`src/rtl/video_mem_arbiter_pkg.sv`:
```
// Shared constants and port-state encoding for the frame-buffer arbiter.
package video_pkg;

    localparam int VIDEO_W  = 640;
    localparam int VIDEO_H  = 480;
    localparam int FB_DEPTH = VIDEO_W * VIDEO_H;

    typedef enum logic [1:0] {
        ST_IDLE = 2'd0,
        ST_RD   = 2'd1,
        ST_WR   = 2'd2
    } port_state_t;

endpackage

```
`src/rtl/video_mem_arbiter_wr_buffer.sv`:
```
// One-deep host write holding register with accept/ACK handshake and range check.
module vmem_wr_buffer
    import video_pkg::*;
#(
    parameter int AW    = 19,
    parameter int DW    = 16,
    parameter int DEPTH = FB_DEPTH
) (
    input  logic          pclk,
    input  logic          reset_n,
    input  logic          wr_req,
    input  logic [AW-1:0] wr_addr,
    input  logic [DW-1:0] wr_data,
    input  logic          commit,
    output logic          full,
    output logic [AW-1:0] buf_addr,
    output logic [DW-1:0] buf_data,
    output logic          wr_ack,
    output logic          wr_err
);

    // One extra bit so a frame that fills the whole address space still compares correctly.
    localparam logic [AW:0] LIMIT = (AW+1)'(DEPTH);

    logic accept;
    logic in_range;

    assign accept   = wr_req && (!full || commit);
    assign in_range = {1'b0, wr_addr} < LIMIT;

    always_ff @(posedge pclk or negedge reset_n) begin
        if (!reset_n) begin
            full     <= 1'b0;
            buf_addr <= '0;
            buf_data <= '0;
            wr_ack   <= 1'b0;
            wr_err   <= 1'b0;
        end else begin
            wr_ack <= accept;
            if (accept && in_range) begin
                full     <= 1'b1;
                buf_addr <= wr_addr;
                buf_data <= wr_data;
            end else if (commit) begin
                full <= 1'b0;
            end
            if (accept && !in_range) begin
                wr_err <= 1'b1;
            end
        end
    end

endmodule

```
`src/rtl/video_mem_arbiter.sv`:
```
// Frame-buffer port arbiter: display reads always win, host writes commit only while DE is low.
module video_mem_arbiter
    import video_pkg::*;
#(
    parameter int VIDEO_W = video_pkg::VIDEO_W,
    parameter int VIDEO_H = video_pkg::VIDEO_H,
    parameter int DW      = 16,
    parameter int AW      = 19
) (
    input  logic          PCLK,
    input  logic          RESET_N,
    input  logic          DE,
    input  logic [10:0]   ADDR_H,
    input  logic [9:0]    ADDR_V,
    input  logic          WR_REQ,
    input  logic [AW-1:0] WR_ADDR,
    input  logic [DW-1:0] WR_DATA,
    output logic          WR_ACK,
    output logic          WR_ERR,
    output logic          MEM_EN,
    output logic          MEM_WE,
    output logic [AW-1:0] MEM_ADDR,
    output logic [DW-1:0] MEM_WDATA,
    input  logic [DW-1:0] MEM_RDATA,
    output logic [DW-1:0] PIX_DATA,
    output logic          PIX_VALID
);

    localparam int FB_SIZE = VIDEO_W * VIDEO_H;

    port_state_t   state;
    logic          buf_full;
    logic          commit;
    logic [AW-1:0] buf_addr;
    logic [DW-1:0] buf_data;
    logic [AW-1:0] rd_addr;
    logic          pix_valid_q;
    logic [DW-1:0] pix_hold;

    assign rd_addr = AW'(ADDR_V) * AW'(VIDEO_W) + AW'(ADDR_H);
    assign commit  = !DE && buf_full;

    vmem_wr_buffer #(
        .AW    (AW),
        .DW    (DW),
        .DEPTH (FB_SIZE)
    ) u_wr_buffer (
        .pclk     (PCLK),
        .reset_n  (RESET_N),
        .wr_req   (WR_REQ),
        .wr_addr  (WR_ADDR),
        .wr_data  (WR_DATA),
        .commit   (commit),
        .full     (buf_full),
        .buf_addr (buf_addr),
        .buf_data (buf_data),
        .wr_ack   (WR_ACK),
        .wr_err   (WR_ERR)
    );

    // A single decision per cycle owns the next memory slot, so read and write can never collide.
    always_ff @(posedge PCLK or negedge RESET_N) begin
        if (!RESET_N) begin
            state     <= ST_IDLE;
            MEM_EN    <= 1'b0;
            MEM_WE    <= 1'b0;
            MEM_ADDR  <= '0;
            MEM_WDATA <= '0;
        end else if (DE) begin
            state    <= ST_RD;
            MEM_EN   <= 1'b1;
            MEM_WE   <= 1'b0;
            MEM_ADDR <= rd_addr;
        end else if (buf_full) begin
            state     <= ST_WR;
            MEM_EN    <= 1'b1;
            MEM_WE    <= 1'b1;
            MEM_ADDR  <= buf_addr;
            MEM_WDATA <= buf_data;
        end else begin
            state  <= ST_IDLE;
            MEM_EN <= 1'b0;
            MEM_WE <= 1'b0;
        end
    end

    // RAM data lands in the same cycle PIX_VALID rises; the hold register keeps the last pixel afterwards.
    always_ff @(posedge PCLK or negedge RESET_N) begin
        if (!RESET_N) begin
            pix_valid_q <= 1'b0;
            pix_hold    <= '0;
        end else begin
            pix_valid_q <= (state == ST_RD);
            if (pix_valid_q) begin
                pix_hold <= MEM_RDATA;
            end
        end
    end

    assign PIX_VALID = pix_valid_q;
    assign PIX_DATA  = pix_valid_q ? MEM_RDATA : pix_hold;

endmodule

```
`config.mk`:
```
export PLATFORM = ihp-sg13g2
export DESIGN_NAME = video_mem_arbiter
export DESIGN_NICKNAME = d
export VERILOG_FILES = /design/src/rtl/video_mem_arbiter_pkg.sv /design/src/rtl/video_mem_arbiter_wr_buffer.sv /design/src/rtl/video_mem_arbiter.sv
export SDC_FILE = /design/constraint.sdc
export NUM_CORES = 1
export LEC_CHECK = 0
export BUFFER_PORTS_ARGS = -buffer_cell sg13g2_buf_2
export CORE_AREA = 22 22 132 162
export DETAILED_ROUTE_END_ITERATION = 8
export DIE_AREA = 0 0 154 184
export MAX_ROUTING_LAYER = Metal4
export PLACE_DENSITY = 0.86
export SYNTH_ARGS = -nofsm -noshare
export SYNTH_HDL_FRONTEND = slang
export SYNTH_SLANG_ARGS = --single-unit
```
`constraint.sdc`:
```
create_clock -name PCLK -period 3 [get_ports PCLK]
set_clock_uncertainty 0.15 [all_clocks]
set_input_delay 0.3 -clock PCLK [delete_from_list [all_inputs] [get_ports PCLK]]
set_output_delay 0.3 -clock PCLK [all_outputs]
set_load 0.01 [all_outputs]
```
* Word level (Yosys, flattened, before mapping)
Cells that the tools add are included.
** Cells by class
- Equal/unequal tests :: 1
- Muxes and demuxes :: 10
- Order comparisons :: 1
- Add/sub/neg operators :: 1
- Bitwise logic cells :: 1
- Multipliers :: 1
- Reductions and logical operators :: 11
** Operators by type and width (count)
- 19-bit 2-to-1 mux :: 2
- 19-bit by 11-bit adder with 19-bit output :: 1
- 19-bit < comparator (second input constant) :: 1
- 16-bit 2-to-1 mux :: 1
- 10-bit by 3-bit multiplier with 12-bit output (second input constant) :: 1
- 1-bit 2-to-1 mux :: 5
- 1-bit logical AND :: 4
- 2-bit 2-to-1 mux :: 2
- 2-bit nonzero test :: 2
- 1-bit logical NOT :: 3
- 2-bit by 1-bit equality test with 1-bit output (second input constant) :: 1
- 2-bit AND reduction :: 1
- 1-bit logical OR :: 1
- 1-bit inverter :: 1
** Storage, ports and cells
- Register bits :: 94
- Logic and storage cells :: 38
- Output and inout port bits :: 56
- Bits of input ports :: 76

* Depth between registers and ports, before layout
Gate-level depths: netlist of run 1.
- Depth after elaboration :: 6
- Depth in mapped cells :: 10
- Mapped depth without buffers :: 8

* Hierarchy
From an unflattened synthesis of run 1, not the netlist that was laid out.
** Unflattened totals
- Cell total of the unflattened synthesis :: 446
- Area total of the unflattened synthesis :: 8893.8 µm²
** Modules (own cells, without submodules)
- video_mem_arbiter :: seq. area each 2694.4 µm², area each 6105.0 µm², cells an instance 356, times used 1
- vmem_wr_buffer :: seq. area each 1861.6 µm², area each 2788.7 µm², cells an instance 90, times used 1

* Worst setup path after synthesis of run 1
Ideal clock, no wire load.
- Kind :: in2reg
- From :: in ADDR_V[0]
- To :: reg MEM_ADDR[18]
- Slack :: 1.161 ns
- Stages :: 9
- Setup time :: 0.134 ns
- Arrival time :: 1.554 ns
- Buffers on the path :: 1
- Data required time :: 2.716 ns
- Path through :: buf_4 and3_1 o21ai_1 a221oi_1 mux2_1 nor4_1 nand4_1 nor2b_1 nor4_2
** Between the ends
- Word-level cells in the longest chain between the ends :: 3
** RTL lines
- start: declaration :: line video_mem_arbiter.sv:14 : input logic [9:0] ADDR_V,
- 10-bit by 3-bit multiplier with 12-bit output :: line video_mem_arbiter.sv:40 : assign rd_addr = AW'(ADDR_V) * AW'(VIDEO_W) + AW'(ADDR_H);
- 19-bit by 11-bit adder with 19-bit output :: line video_mem_arbiter.sv:40
- 19-bit 2-to-1 mux :: line video_mem_arbiter.sv:69 : end else if (DE) begin
- end signal: assignment :: line video_mem_arbiter.sv:73 : MEM_ADDR <= rd_addr;
- end signal: assignment :: line video_mem_arbiter.sv:78 : MEM_ADDR <= buf_addr;
- end: declaration :: line video_mem_arbiter.sv:22 : output logic [AW-1:0] MEM_ADDR,
Every way passes these cells.
A chain may end at the register's enable or synchronous reset.

* Worst setup path in the final report of run 1
- From :: in WR_ADDR[17]
- To :: reg u_wr_buffer.buf_addr[9]
** Between the ends
- Word-level cells in the longest chain between the ends :: 2
** RTL lines
- start: declaration :: line video_mem_arbiter.sv:16 : input logic [AW-1:0] WR_ADDR,
- 19-bit < comparator :: line video_mem_arbiter_wr_buffer.sv:29 : assign in_range = {1'b0, wr_addr} < LIMIT;
- 1-bit logical AND :: line video_mem_arbiter_wr_buffer.sv:40 : if (accept && in_range) begin
- end signal: assignment :: line video_mem_arbiter_wr_buffer.sv:42 : buf_addr <= wr_addr;
- end: declaration :: line video_mem_arbiter_wr_buffer.sv:16 : output logic [AW-1:0] buf_addr,
Every way passes these cells.

==> results.md, run 1 <==
- Layout fillers: 647
- WL final: 18370 µm
- Lkg Pwr: 364.9 nW
- Ant diodes: 0
- Switching power share of the total: 19.62%
- Gr busiest metal: Metal2
- Wirelength per Cell: 30.11 µm
- Endpoint class of the critical path: flip-flop
- Sequential power share: 61.1%
- Post-layout nets: 685
- Max-cap violations: 0
- Setup Viol. Count Final: 0
- Commonest non-fill, non-tap cells in the layout: buf_2 (131), dfrbpq_1 (93), mux2_1 (80), buf_1 (46)
- Setup repair bufs after CTS: 0
- CTS Sinks: 93
- Register area: 4556 µm²
- Crit path max fanout: 8
- Tap Cells: 0
- Site row count: 36
- Mapped Area: 8471 µm²
- Worst slew margin: 85.63%
- Die height: 184 µm
- Synth warn: 1
- Metal3 Use GR: 12.81%
- TNS Setup: 0 ps
- Ports: 132
- Least-Margin Pin Slew: 360.4 ps
- Final Cycle Share: 63.71%
- Area of the multi-input gates: 3462 µm²
- Post-route DRC: 0
- Required @ worst endpoint: 3060 ps
- Layout cell share with drive strength beyond 1: 24.75%
- DR vias: 3753
- Largest net degree at the start of global routing: 17
- Tightest Hold Check Type: in -> reg
- Port Buffers: 131
- Vias in the first global route: 3729
- Routability congestion estimate: 0.7604
- Metal2 usage: 21.46%
- Clk network pwr share: 20.8%
- Yosys reg bits: 93
- RSZ-0062 raised after global routing: no
- Max-fanout violation count: 1
- Sw Pwr: 0.6636 mW
- Comb pwr share: 18.1%
- Largest family of logic cells by synthesized area: multiplexers
- CP arrival: 1970 ps
- Syn avg cell area: 20.32 µm²
- Internal power: 2.718 mW
- CTS tree: built
- Global route total overflow: 0
- Area Overhead vs Synth: 23.67%
- Final Hold Viols: 0
- Simple logic cell fraction of the synthesized area: 11.61%
- Fmax: 0.5232 GHz
- Clock root buffer: buf_4
- WP buf/inv: 4
- CP peak stage delay: 360 ps
- Core footprint: 14960 µm²
- Crit-path cells: dlygate4sd3_1, buf_2, nor3_1, nand2b_1, and2_1, buf_1, buf_1, mux2_1
- CP Class: in -> reg
- Global-route wire length before repair: 26400 µm
- ANT nets after route: 0
- WHS: 9.133 ps
- Post-synth cell types: 31
- Leading cell type in the layout, fill and taps excluded: buf_2
- Peak supply drop: 0.004390 V
- Initial Utilization: 56.64%
- Most frequent CP cell: buf_1
- GRT Util Overall: 11.56%
- Initial antenna violation count: 0
- Failing checks: max-fanout violations
- Clock Latency Late Sink: 340 ps
- Post-synth top area share: 53.78%
- Largest area contributor in the netlist: dfrbpq_1
- XOR/XNOR Fraction of Synth Area: 3.598%
- Sequential-to-total area share from yosys stat: 53.78%
- Via density: 6.152
- Post-synthesis compound-gate area fraction: 8.523%
- Slowest CP cell: dlygate4sd3_1
- Top post-synthesis cells by area: dfrbpq_1 (54%), mux2_1 (17%), o21ai_1 (3.1%), a21oi_1 (2.7%), xnor2_1 (2.6%)
- Die area: 28340 µm²
- Cell count after synthesis: 417
- CTS max path bufs: 2
- Delay-heaviest family, CP: buffers and inverters
- Post-DP HPWL: 13710 µm
- Final Max Slew Viols: 0
- Startpoint class of the critical path: input port
- Initial DRC Count: 215
- Reg clk slew, reported paths: 30 ps
- Mux cell area share after synthesis: 17.13%
- Status: finished, violations left
- Period minus WS final: 1911 ps
- Drt pass-1 iters: 4
- Metal4 Resource Use GR: 0%
- Pwr dens: 322.8 nW/µm²
- CTS H-tree depth: 4
- Inserted Clock Buffers: 17
- Die W: 154 µm
- Syn nets: 493
[flip-flops by register name, indices dropped and copies added (netlist names)]
register and cells:
u_wr_buffer.buf_addr 19, PIX_VALID 1, state 1, u_wr_buffer.wr_ack 1, MEM_EN 1, u_wr_buffer.full 1, pix_hold 16, MEM_WE 1
MEM_ADDR 19, u_wr_buffer.buf_data 16, MEM_WDATA 16, u_wr_buffer.wr_err 1
[cells in the mapped netlist]
library cell and n:
a221oi_1 6, dfrbpq_1 93, and3_1 2, and4_1 1, nand3_1 5, nor4_2 2
buf_16 3, mux2_1 80, nand2_1 29, nand4_1 8, nor2b_1 18, buf_2 3
nor3_1 6, and2_1 5, buf_8 2, or2_1 4, nor3_2 1, buf_4 1
nand3b_1 2, o21ai_1 29, nand2b_1 4, xor2_1 6, a22oi_1 4, a21o_1 8
nor4_1 6, nor2_1 14, xnor2_1 15, inv_1 10, buf_1 24, a21oi_1 25
or3_1 1
[routing by layer]
metal   routed length [µm]  share of wire, %  up-vias
Metal5                   0                 0        -
Metal4                 329               1.8        0
Metal3                7960                43       78
Metal2               10080                55     1750
Metal1                   -                 -     1925
[stage by stage]
| step | worst slack, ps | area (µm²) | power [mW] | std cells | utilization, % |
|---|---|---|---|---|---|
| final | 1089 | 10480 | 3.382 | 610 | 70.04 |
| after global routing | 983.4 | 10480 | 3.504 | 610 | 70.04 |
| after CTS | 1183 | 10230 | 3.365 | 595 | 68.40 |
| after detailed placement | 832.8 | 9595 | 2.659 | 561 | 64.14 |
| after global placement | 911.9 | 9595 | 2.633 | 561 | 64.14 |
| after floorplan | 1161 | 8471 | 2.400 | 417 | - |
[kinds of logic after synthesis]
group / after synthesis
simple gates: 108
flops: 93
buf+inv: 43
compound gates: 72
xor+xnor: 21
mux: 80
[layout make-up]
| class | count | share of cell area [%] |
|---|---|---|
| Multi-Input combinational cell | 281 | 33.04 |
| Clock inverter | 3 | 0.1559 |
| Clock buffer | 17 | 3.741 |
| Sequential cell | 93 | 43.49 |
| Timing Repair Buffer | 206 | 19.05 |
| Inverter | 10 | 0.5196 |
[final timing paths]
kind	startpoint	endpoint	slack, ps	cells past startpoint
worst max-delay path	WR_ADDR[17]	u_wr_buffer.buf_addr[9]	1090	8
worst min-delay path	WR_DATA[0]	u_wr_buffer.buf_data[0]	9	2
worst max register to register	u_wr_buffer.full	u_wr_buffer.buf_addr[9]	1330	5
worst min register to register	MEM_WE	PIX_VALID	110	1
max in group asynchronous	RESET_N	u_wr_buffer.buf_data[6]	1920	4
min in group asynchronous	RESET_N	pix_hold[12]	20	1
[power groups by stage]
stage / clock network, mW / logic, mW / registers [mW]
3_5_place_dp: 0 / 0.579 / 2.08
3_3_place_gp: 0 / 0.565 / 2.07
2_1_floorplan: 0 / 0.317 / 2.08
5_1_grt: 0.756 / 0.663 / 2.09
4_1_cts: 0.701 / 0.598 / 2.07
6_report: 0.702 / 0.612 / 2.07
[repair_timing]
action,CTS,global route
hold buffers,14,15
hold endpoints to repair,14,15
resized for setup,0,0
Note: power is estimated with default switching activity, not from simulation.
==> inputs of run 2 (changes only) <==
--- a/config.mk
+++ b/config.mk
@@ -6,11 +6,11 @@
 export NUM_CORES = 1
 export LEC_CHECK = 0
 export BUFFER_PORTS_ARGS = -buffer_cell sg13g2_buf_2
-export CORE_AREA = 22 22 132 162
+export CORE_AREA = 22 22 136 167
 export DETAILED_ROUTE_END_ITERATION = 8
-export DIE_AREA = 0 0 154 184
+export DIE_AREA = 0 0 158 189
 export MAX_ROUTING_LAYER = Metal4
-export PLACE_DENSITY = 0.86
+export PLACE_DENSITY = 0.81
 export SYNTH_ARGS = -nofsm -noshare
 export SYNTH_HDL_FRONTEND = slang
 export SYNTH_SLANG_ARGS = --single-unit
==> constraint.sdc (replaced) <==
create_clock -name PCLK -period 1.92 [get_ports PCLK]
set_clock_uncertainty 0.15 [all_clocks]
set_input_delay 0.192 -clock PCLK [delete_from_list [all_inputs] [get_ports PCLK]]
set_output_delay 0.192 -clock PCLK [all_outputs]
set_load 0.01 [all_outputs]
==> run 2 against run 1 <==
  * The flow still finishes with violations (max-fanout violations)
  * Via count up 11%
  * Critical path depth rose by 2
  * Final cell count grew 7.9%
  * Global-route usage grew 1.9 points
  * Critical endpoint is now MEM_ADDR[18]
==> results.md, run 2 (same netlist as run 1, synthesis figures left out) <==
- Startpoint class of the critical path: input port
- Lkg Pwr: 420.6 nW
- Tightest Hold Check Type: in -> reg
- TNS Setup: 0 ps
- Clock root buffer: buf_8
- Most frequent CP cell: nand4_1
- Status: finished, violations left
- Pre-CTS setup slack: -5.782 ps
- Site row count: 38
- Drt pass-1 iters: 4
- Worst r2r src: u_wr_buffer.full
- Final Cycle Share: 92.01%
- Via density: 6.334
- Reg clk slew, reported paths: 30 ps
- Reg-to-reg endpoint: u_wr_buffer.buf_data[7]
- Global route total overflow: 0
- Largest net degree at the start of global routing: 17
- WL final: 21800 µm
- Metal4 routed WL: 727 µm
- Global-route wire length before repair: 32280 µm
- WHS: 58.45 ps
- DR vias: 4168
- Die height: 189 µm
- Crit-path cells: dlygate4sd3_1, buf_2, o21ai_1, nand2b_1, nand4_1, nand4_1, nor3_2, nand4_1, nor4_2, nor4_2
- Final Hold Viols: 0
- Metal3 Use GR: 13.66%
- Initial antenna violation count: 0
- Post-layout nets: 733
- CP Class: in -> reg
- Hold_sp: ADDR_H[10]
- Max-fanout violation count: 1
- Routability congestion estimate: 0.6683
- Worst slew margin: 89.46%
- Least-Margin Pin Slew: 264.2 ps
- CTS H-tree depth: 4
- ANT nets after route: 0
- Initial Utilization: 51.84%
- Post-CTS Resized: 0
- Gr busiest metal: Metal2
- Layout fillers: 630
- Endpoint class of the critical path: flip-flop
- Setup Viol. Count Final: 0
- Die W: 158 µm
- Final Max Slew Viols: 0
- Ports: 132
- Initial DRC Count: 308
- Fmax: 0.5661 GHz
- CP peak stage delay: 340 ps
- Peak supply drop: 0.004762 V
- Reg2Reg Depth: 4
- Inserted Clock Buffers: 17
- GRT Util Overall: 13.48%
- Period minus WS final: 1767 ps
- Failing checks: max-fanout violations
- R2R Setup Slk: 480 ps
- CTS max path bufs: 2
- Crit path max fanout: 5
- Metal4 Resource Use GR: 0.1059%
- Tap Cells: 0
- Area Overhead vs Synth: 36.28%
- Post-DP HPWL: 14430 µm
- Metal3 wire length: 8903 µm
- Required @ worst endpoint: 1940 ps
- Slowest CP cell: dlygate4sd3_1
- Delay-heaviest family, CP: simple AND/OR/NAND/NOR gates
- Port Buffers: 131
- CTS Sinks: 93
- Layout cell share with drive strength beyond 1: 23.25%
- Max-cap violations: 0
- WP buf/inv: 2
- Post-route DRC: 0
- Setup repair bufs after CTS: 0
- Core footprint: 16340 µm²
- Wirelength per Cell: 33.12 µm
- Leading cell type in the layout, fill and taps excluded: buf_2
- Wire length on Metal2: 12170 µm
- Leading registers by flop count: MEM_ADDR (19), u_wr_buffer.buf_addr (19)
- Pwr dens: 532.6 nW/µm²
- Ant diodes: 0
- Vias in the first global route: 4133
- Hold worst-path end: MEM_ADDR[10]
- Hold-critical path depth: 4
- Die area: 29860 µm²
- Clock Latency Late Sink: 290 ps
- CTS tree: built
- Final worst-path setup slack: 153.4 ps
- CP arrival: 1780 ps
- Metal2 usage: 26.62%
- RSZ-0062 raised after global routing: no
- Commonest non-fill, non-tap cells in the layout: buf_2 (132), dfrbpq_1 (93), mux2_1 (80), dlygate4sd3_1 (67), buf_1 (54)
==> run 2: cell types whose count changed in the layout (fill, tap and decap cells not counted) <==
cell           previous run  this run
buf_4                     1         0
buf_1                    46        54
buf_8                    16         2
buf_16                    0        16
buf_2                   131       132
dlygate4sd3_1            29        67
==> run 2: worst max-delay path by stage <==
stage / end / cells after the start / start
after floorplan: MEM_ADDR[18] / 9 / ADDR_V[0]
after global placement: MEM_ADDR[18] / 10 / ADDR_V[1]
after detailed placement: MEM_ADDR[18] / 9 / ADDR_V[1]
after CTS: MEM_ADDR[18] / 10 / ADDR_H[7]
after global routing: MEM_ADDR[18] / 10 / ADDR_H[7]
final: MEM_ADDR[18] / 10 / ADDR_H[7]
==> run 2: timing repair <==
item	4_1_cts	5_1_grt
hold buffers	67	0
endpoints found under the hold margin	65	0
setup endpoints to repair	0	0
==> run 2: tightest hold or removal path, stage by stage <==
cell	delay [ps]
buf_2	60
xnor2_1	80
xnor2_1	80
o21ai_1	50
==> run 2: power by group <==
part,internal (mW),switching [mW]
clock network,1.25,0.602
registers,3.10,0.154
logic,0.567,0.474
==> run 2: metrics by stage <==
| stage | std cells | total power, mW | utilization (%) | cell area (µm²) |
|---|---|---|---|---|
| final | 658 | 6.149 | 70.65 | 11550 |
| after global routing | 658 | 6.332 | 70.65 | 11550 |
| after CTS | 658 | 6.106 | 70.65 | 11550 |
| after detailed placement | 571 | 4.172 | 59.27 | 9685 |
| after global placement | 571 | 4.128 | 59.27 | 9685 |
| after floorplan | 417 | 3.749 | - | 8471 |
==> run 2: per-layer routing <==
| metal | vias to the layer above | part of all wire, % |
|---|---|---|
| Metal1 | 2013 | - |
| Metal2 | 2008 | 56 |
| Metal3 | 147 | 41 |
| Metal4 | 0 | 3.3 |
| Metal5 | - | 0 |
==> run 2: final cells by class <==
cell class	count	area (µm²)	share of cell area [%]
flip-flops and latches	93	4556	39.46
clock inverters	3	16.33	0.1414
inverters	10	54.43	0.4715
repair buffers	254	2707	23.45
multi-input cells	281	3462	29.99
clock buffers	17	749.3	6.491
==> inputs of run 3 (changes only) <==
--- a/config.mk
+++ b/config.mk
@@ -6,11 +6,12 @@
 export NUM_CORES = 1
 export LEC_CHECK = 0
 export BUFFER_PORTS_ARGS = -buffer_cell sg13g2_buf_2
-export CORE_AREA = 22 22 136 167
+export CORE_AREA = 22 22 138 170
 export DETAILED_ROUTE_END_ITERATION = 8
-export DIE_AREA = 0 0 158 189
+export DIE_AREA = 0 0 160 192
 export MAX_ROUTING_LAYER = Metal4
 export PLACE_DENSITY = 0.81
 export SYNTH_ARGS = -nofsm -noshare
 export SYNTH_HDL_FRONTEND = slang
+export SYNTH_HIERARCHICAL = 1
 export SYNTH_SLANG_ARGS = --single-unit
==> run 3 against run 2 <==
  * The run still ends with max-fanout violations unresolved
  * Routed wire length grew 5.3%
  * Count of clock-buffer cells in the layout unchanged
  * Non-clock buffer count increased by 4
  * Synthesized cell count grew 7.0%
  * Clock power about the same
  * Maximum frequency up 5.2%
  * Core utilization is 1.1 points higher
  * Power rose by 25%
  * First-iteration DRC count increased by 24%
  * Die area is 2.9% higher
  * Synthesized area is 5.0% higher
  * Sequential cell count is the same
  * Critical path type unchanged
  * Largest cell class unchanged
  * Highest routed layer unchanged
==> results.md, run 3 <==
- CTS H-tree depth: 4
- Slowest CP cell: o21ai_1
- Max-cap violations: 0
- Ant diodes: 0
- CTS tree: built
- Syn nets: 522
- Tightest Hold Check Type: in -> reg
- ANT nets after route: 0
- Lkg Pwr: 410.6 nW
- Clock Latency Late Sink: 300 ps
- Via density: 6.370
- Vias in the first global route: 4477
- Ports: 132
- Post-DP HPWL: 15690 µm
- Setup Viol. Count Final: 0
- CTS Sinks: 93
- Tap Cells: 0
- Core footprint: 16620 µm²
- Post-synth cell types: 40
- Die area: 30720 µm²
- Leading registers by flop count: MEM_ADDR (19), u_wr_buffer/buf_addr (19)
- Crit-path cells: buf_2, buf_1, and2_1, a21oi_1, nand2_2, o21ai_1, a22oi_1, a22oi_1, nand4_1, xor2_1, mux2_1
- Area Overhead vs Synth: 34.11%
- Routability congestion estimate: 0.7509
- Post-route cell area: 11930 µm²
- RSZ-0062 raised after global routing: no
- DR vias: 4446
- Initial Utilization: 53.53%
- Status: finished, violations left
- Initial DRC Count: 383
- Leading cell type in the layout, fill and taps excluded: buf_2
- WP buf/inv: 2
- Least-Margin Pin Slew: 263.8 ps
- CP Class: in -> reg
- Most common flop cell mapped by yosys: dfrbpq_1
- Failing checks: max-fanout violations
- Commonest cells post-synth: dfrbpq_1 (93), mux2_1 (76), a21oi_1 (34)
- Reg clk slew, reported paths: 30 ps
- Die height: 192 µm
- GRT Util Overall: 14.29%
- Cell count after synthesis: 446
- Peak supply drop: 0.02004 V
- Post-layout nets: 773
- Most frequent CP cell: a22oi_1
- Final Hold Viols: 0
- Post-CTS Resized: 0
- Inserted Clock Buffers: 17
- Mapped Area: 8894 µm²
- Final Cycle Share: 87.43%
- Number of hold buffers added after cts: 60
- Final Max Slew Viols: 0
- CTS max path bufs: 2
- Required @ worst endpoint: 1940 ps
- CP arrival: 1700 ps
- Post-synth top area share: 51.23%
- WL final: 22940 µm
- Drt pass-1 iters: 4
- Site row count: 38
- Largest area contributor in the netlist: dfrbpq_1
- Global route total overflow: 0
- Commonest non-fill, non-tap cells in the layout: buf_2 (135), dfrbpq_1 (93), mux2_1 (76), buf_1 (61), dlygate4sd3_1 (60)
- Global-route wire length before repair: 34680 µm
- Clock root buffer: buf_8
- Layout cell share with drive strength beyond 1: 25.36%
- Cell Area, Placed: 10180 µm²
- Finished Layout Cells: 698
- Synth warn: 4
- Pwr dens: 644.0 nW/µm²
- Worst slew margin: 89.48%
- Sequential-to-total area share from yosys stat: 51.23%
- Delay-heaviest family, CP: compound AO/OA/AOI/OAI gates
- CP peak stage delay: 180 ps
- Period minus WS final: 1679 ps
- Startpoint class of the critical path: input port
- Top post-synthesis cells by area: dfrbpq_1 (51%), mux2_1 (16%), a21oi_1 (3.5%), o21ai_1 (2.9%), xnor2_1 (2.3%)
- Crit path max fanout: 8
- Port Buffers: 131
- Max-fanout violation count: 1
- Wirelength per Cell: 32.87 µm
- Most common cell in the netlist: dfrbpq_1
- Setup repair bufs after CTS: 0
- Endpoint class of the critical path: flip-flop
- Post-route DRC: 0
- Die W: 160 µm
- Yosys reg bits: 93
- Fmax: 0.5957 GHz
- Initial antenna violation count: 0
- Placed instance count: 618
- Syn avg cell area: 19.94 µm²
- Largest net degree at the start of global routing: 17
run 3: through the flow:
stage	total power, mW	util [%]	setup WS (ps)	hold WS, ps	TNS [ps]
floorplan	4.989	-	276.6	74.23	0
global placement	5.590	61.28	95.95	82.24	0
detailed placement	5.664	61.28	-14.22	97.99	-14.22
CTS	7.588	71.78	287.2	2.378	0
global route	7.963	71.78	110.0	30.50	0
finish	7.681	71.78	241.4	23.28	0
run 3: worst reg2reg max path: cells and delay by family, from the launching register on:
| family | cells | stage delay [ps] |
|---|---|---|
| multiplexers | 1 | 180 |
| flip-flops | 1 | 200 |
| buffers and inverters | 2 | 330 |
| AND/OR/NAND/NOR | 4 | 480 |
run 3: power by group:
part           internal, mW  switching, mW  total (mW)
logic                  1.02          0.841        1.86
clock network          1.25          0.599        1.85
registers              3.68          0.294        3.97
total                  5.95           1.73        7.68
run 3: layout make-up:
class,instances,area [µm²]
clock buffers,17,749.3
clock inverters,3,16.33
fillers,668,4688
inverters,10,56.25
multi-input cells,317,3856
flip-flops and latches,93,4556
repair buffers,258,2694
run 3: per-layer routing:
metal	GRT usage (%)	vias up	routed length (µm)	part of all wire (%)
Metal4	0.4204	0	1091	4.8
Metal3	13.97	171	9156	40
Metal2	28.60	2117	12700	55
Metal1	-	2158	-	-
Metal5	-	-	0	0
run 3: logic make-up after synthesis:
logic type / synth area share, %
AOI/OAI and AO/OA: 9.522
buffers and inverters: 5.427
and+or+nand+nor: 13.12
DFF: 51.23
xor gates and xnor gates: 4.080
muxes: 16.63
run 3: final timing paths:
path,start,to,slack [ps],depth (start not counted)
worst max-delay path,ADDR_V[5],MEM_ADDR[18],240,11
worst min-delay path,ADDR_H[7],MEM_ADDR[7],20,3
worst max register to register,u_wr_buffer/full,u_wr_buffer/buf_data[15],450,7
worst min register to register,MEM_WE,PIX_VALID,110,1
max in group asynchronous,RESET_N,pix_hold[7],960,4
min in group asynchronous,RESET_N,PIX_VALID,150,2
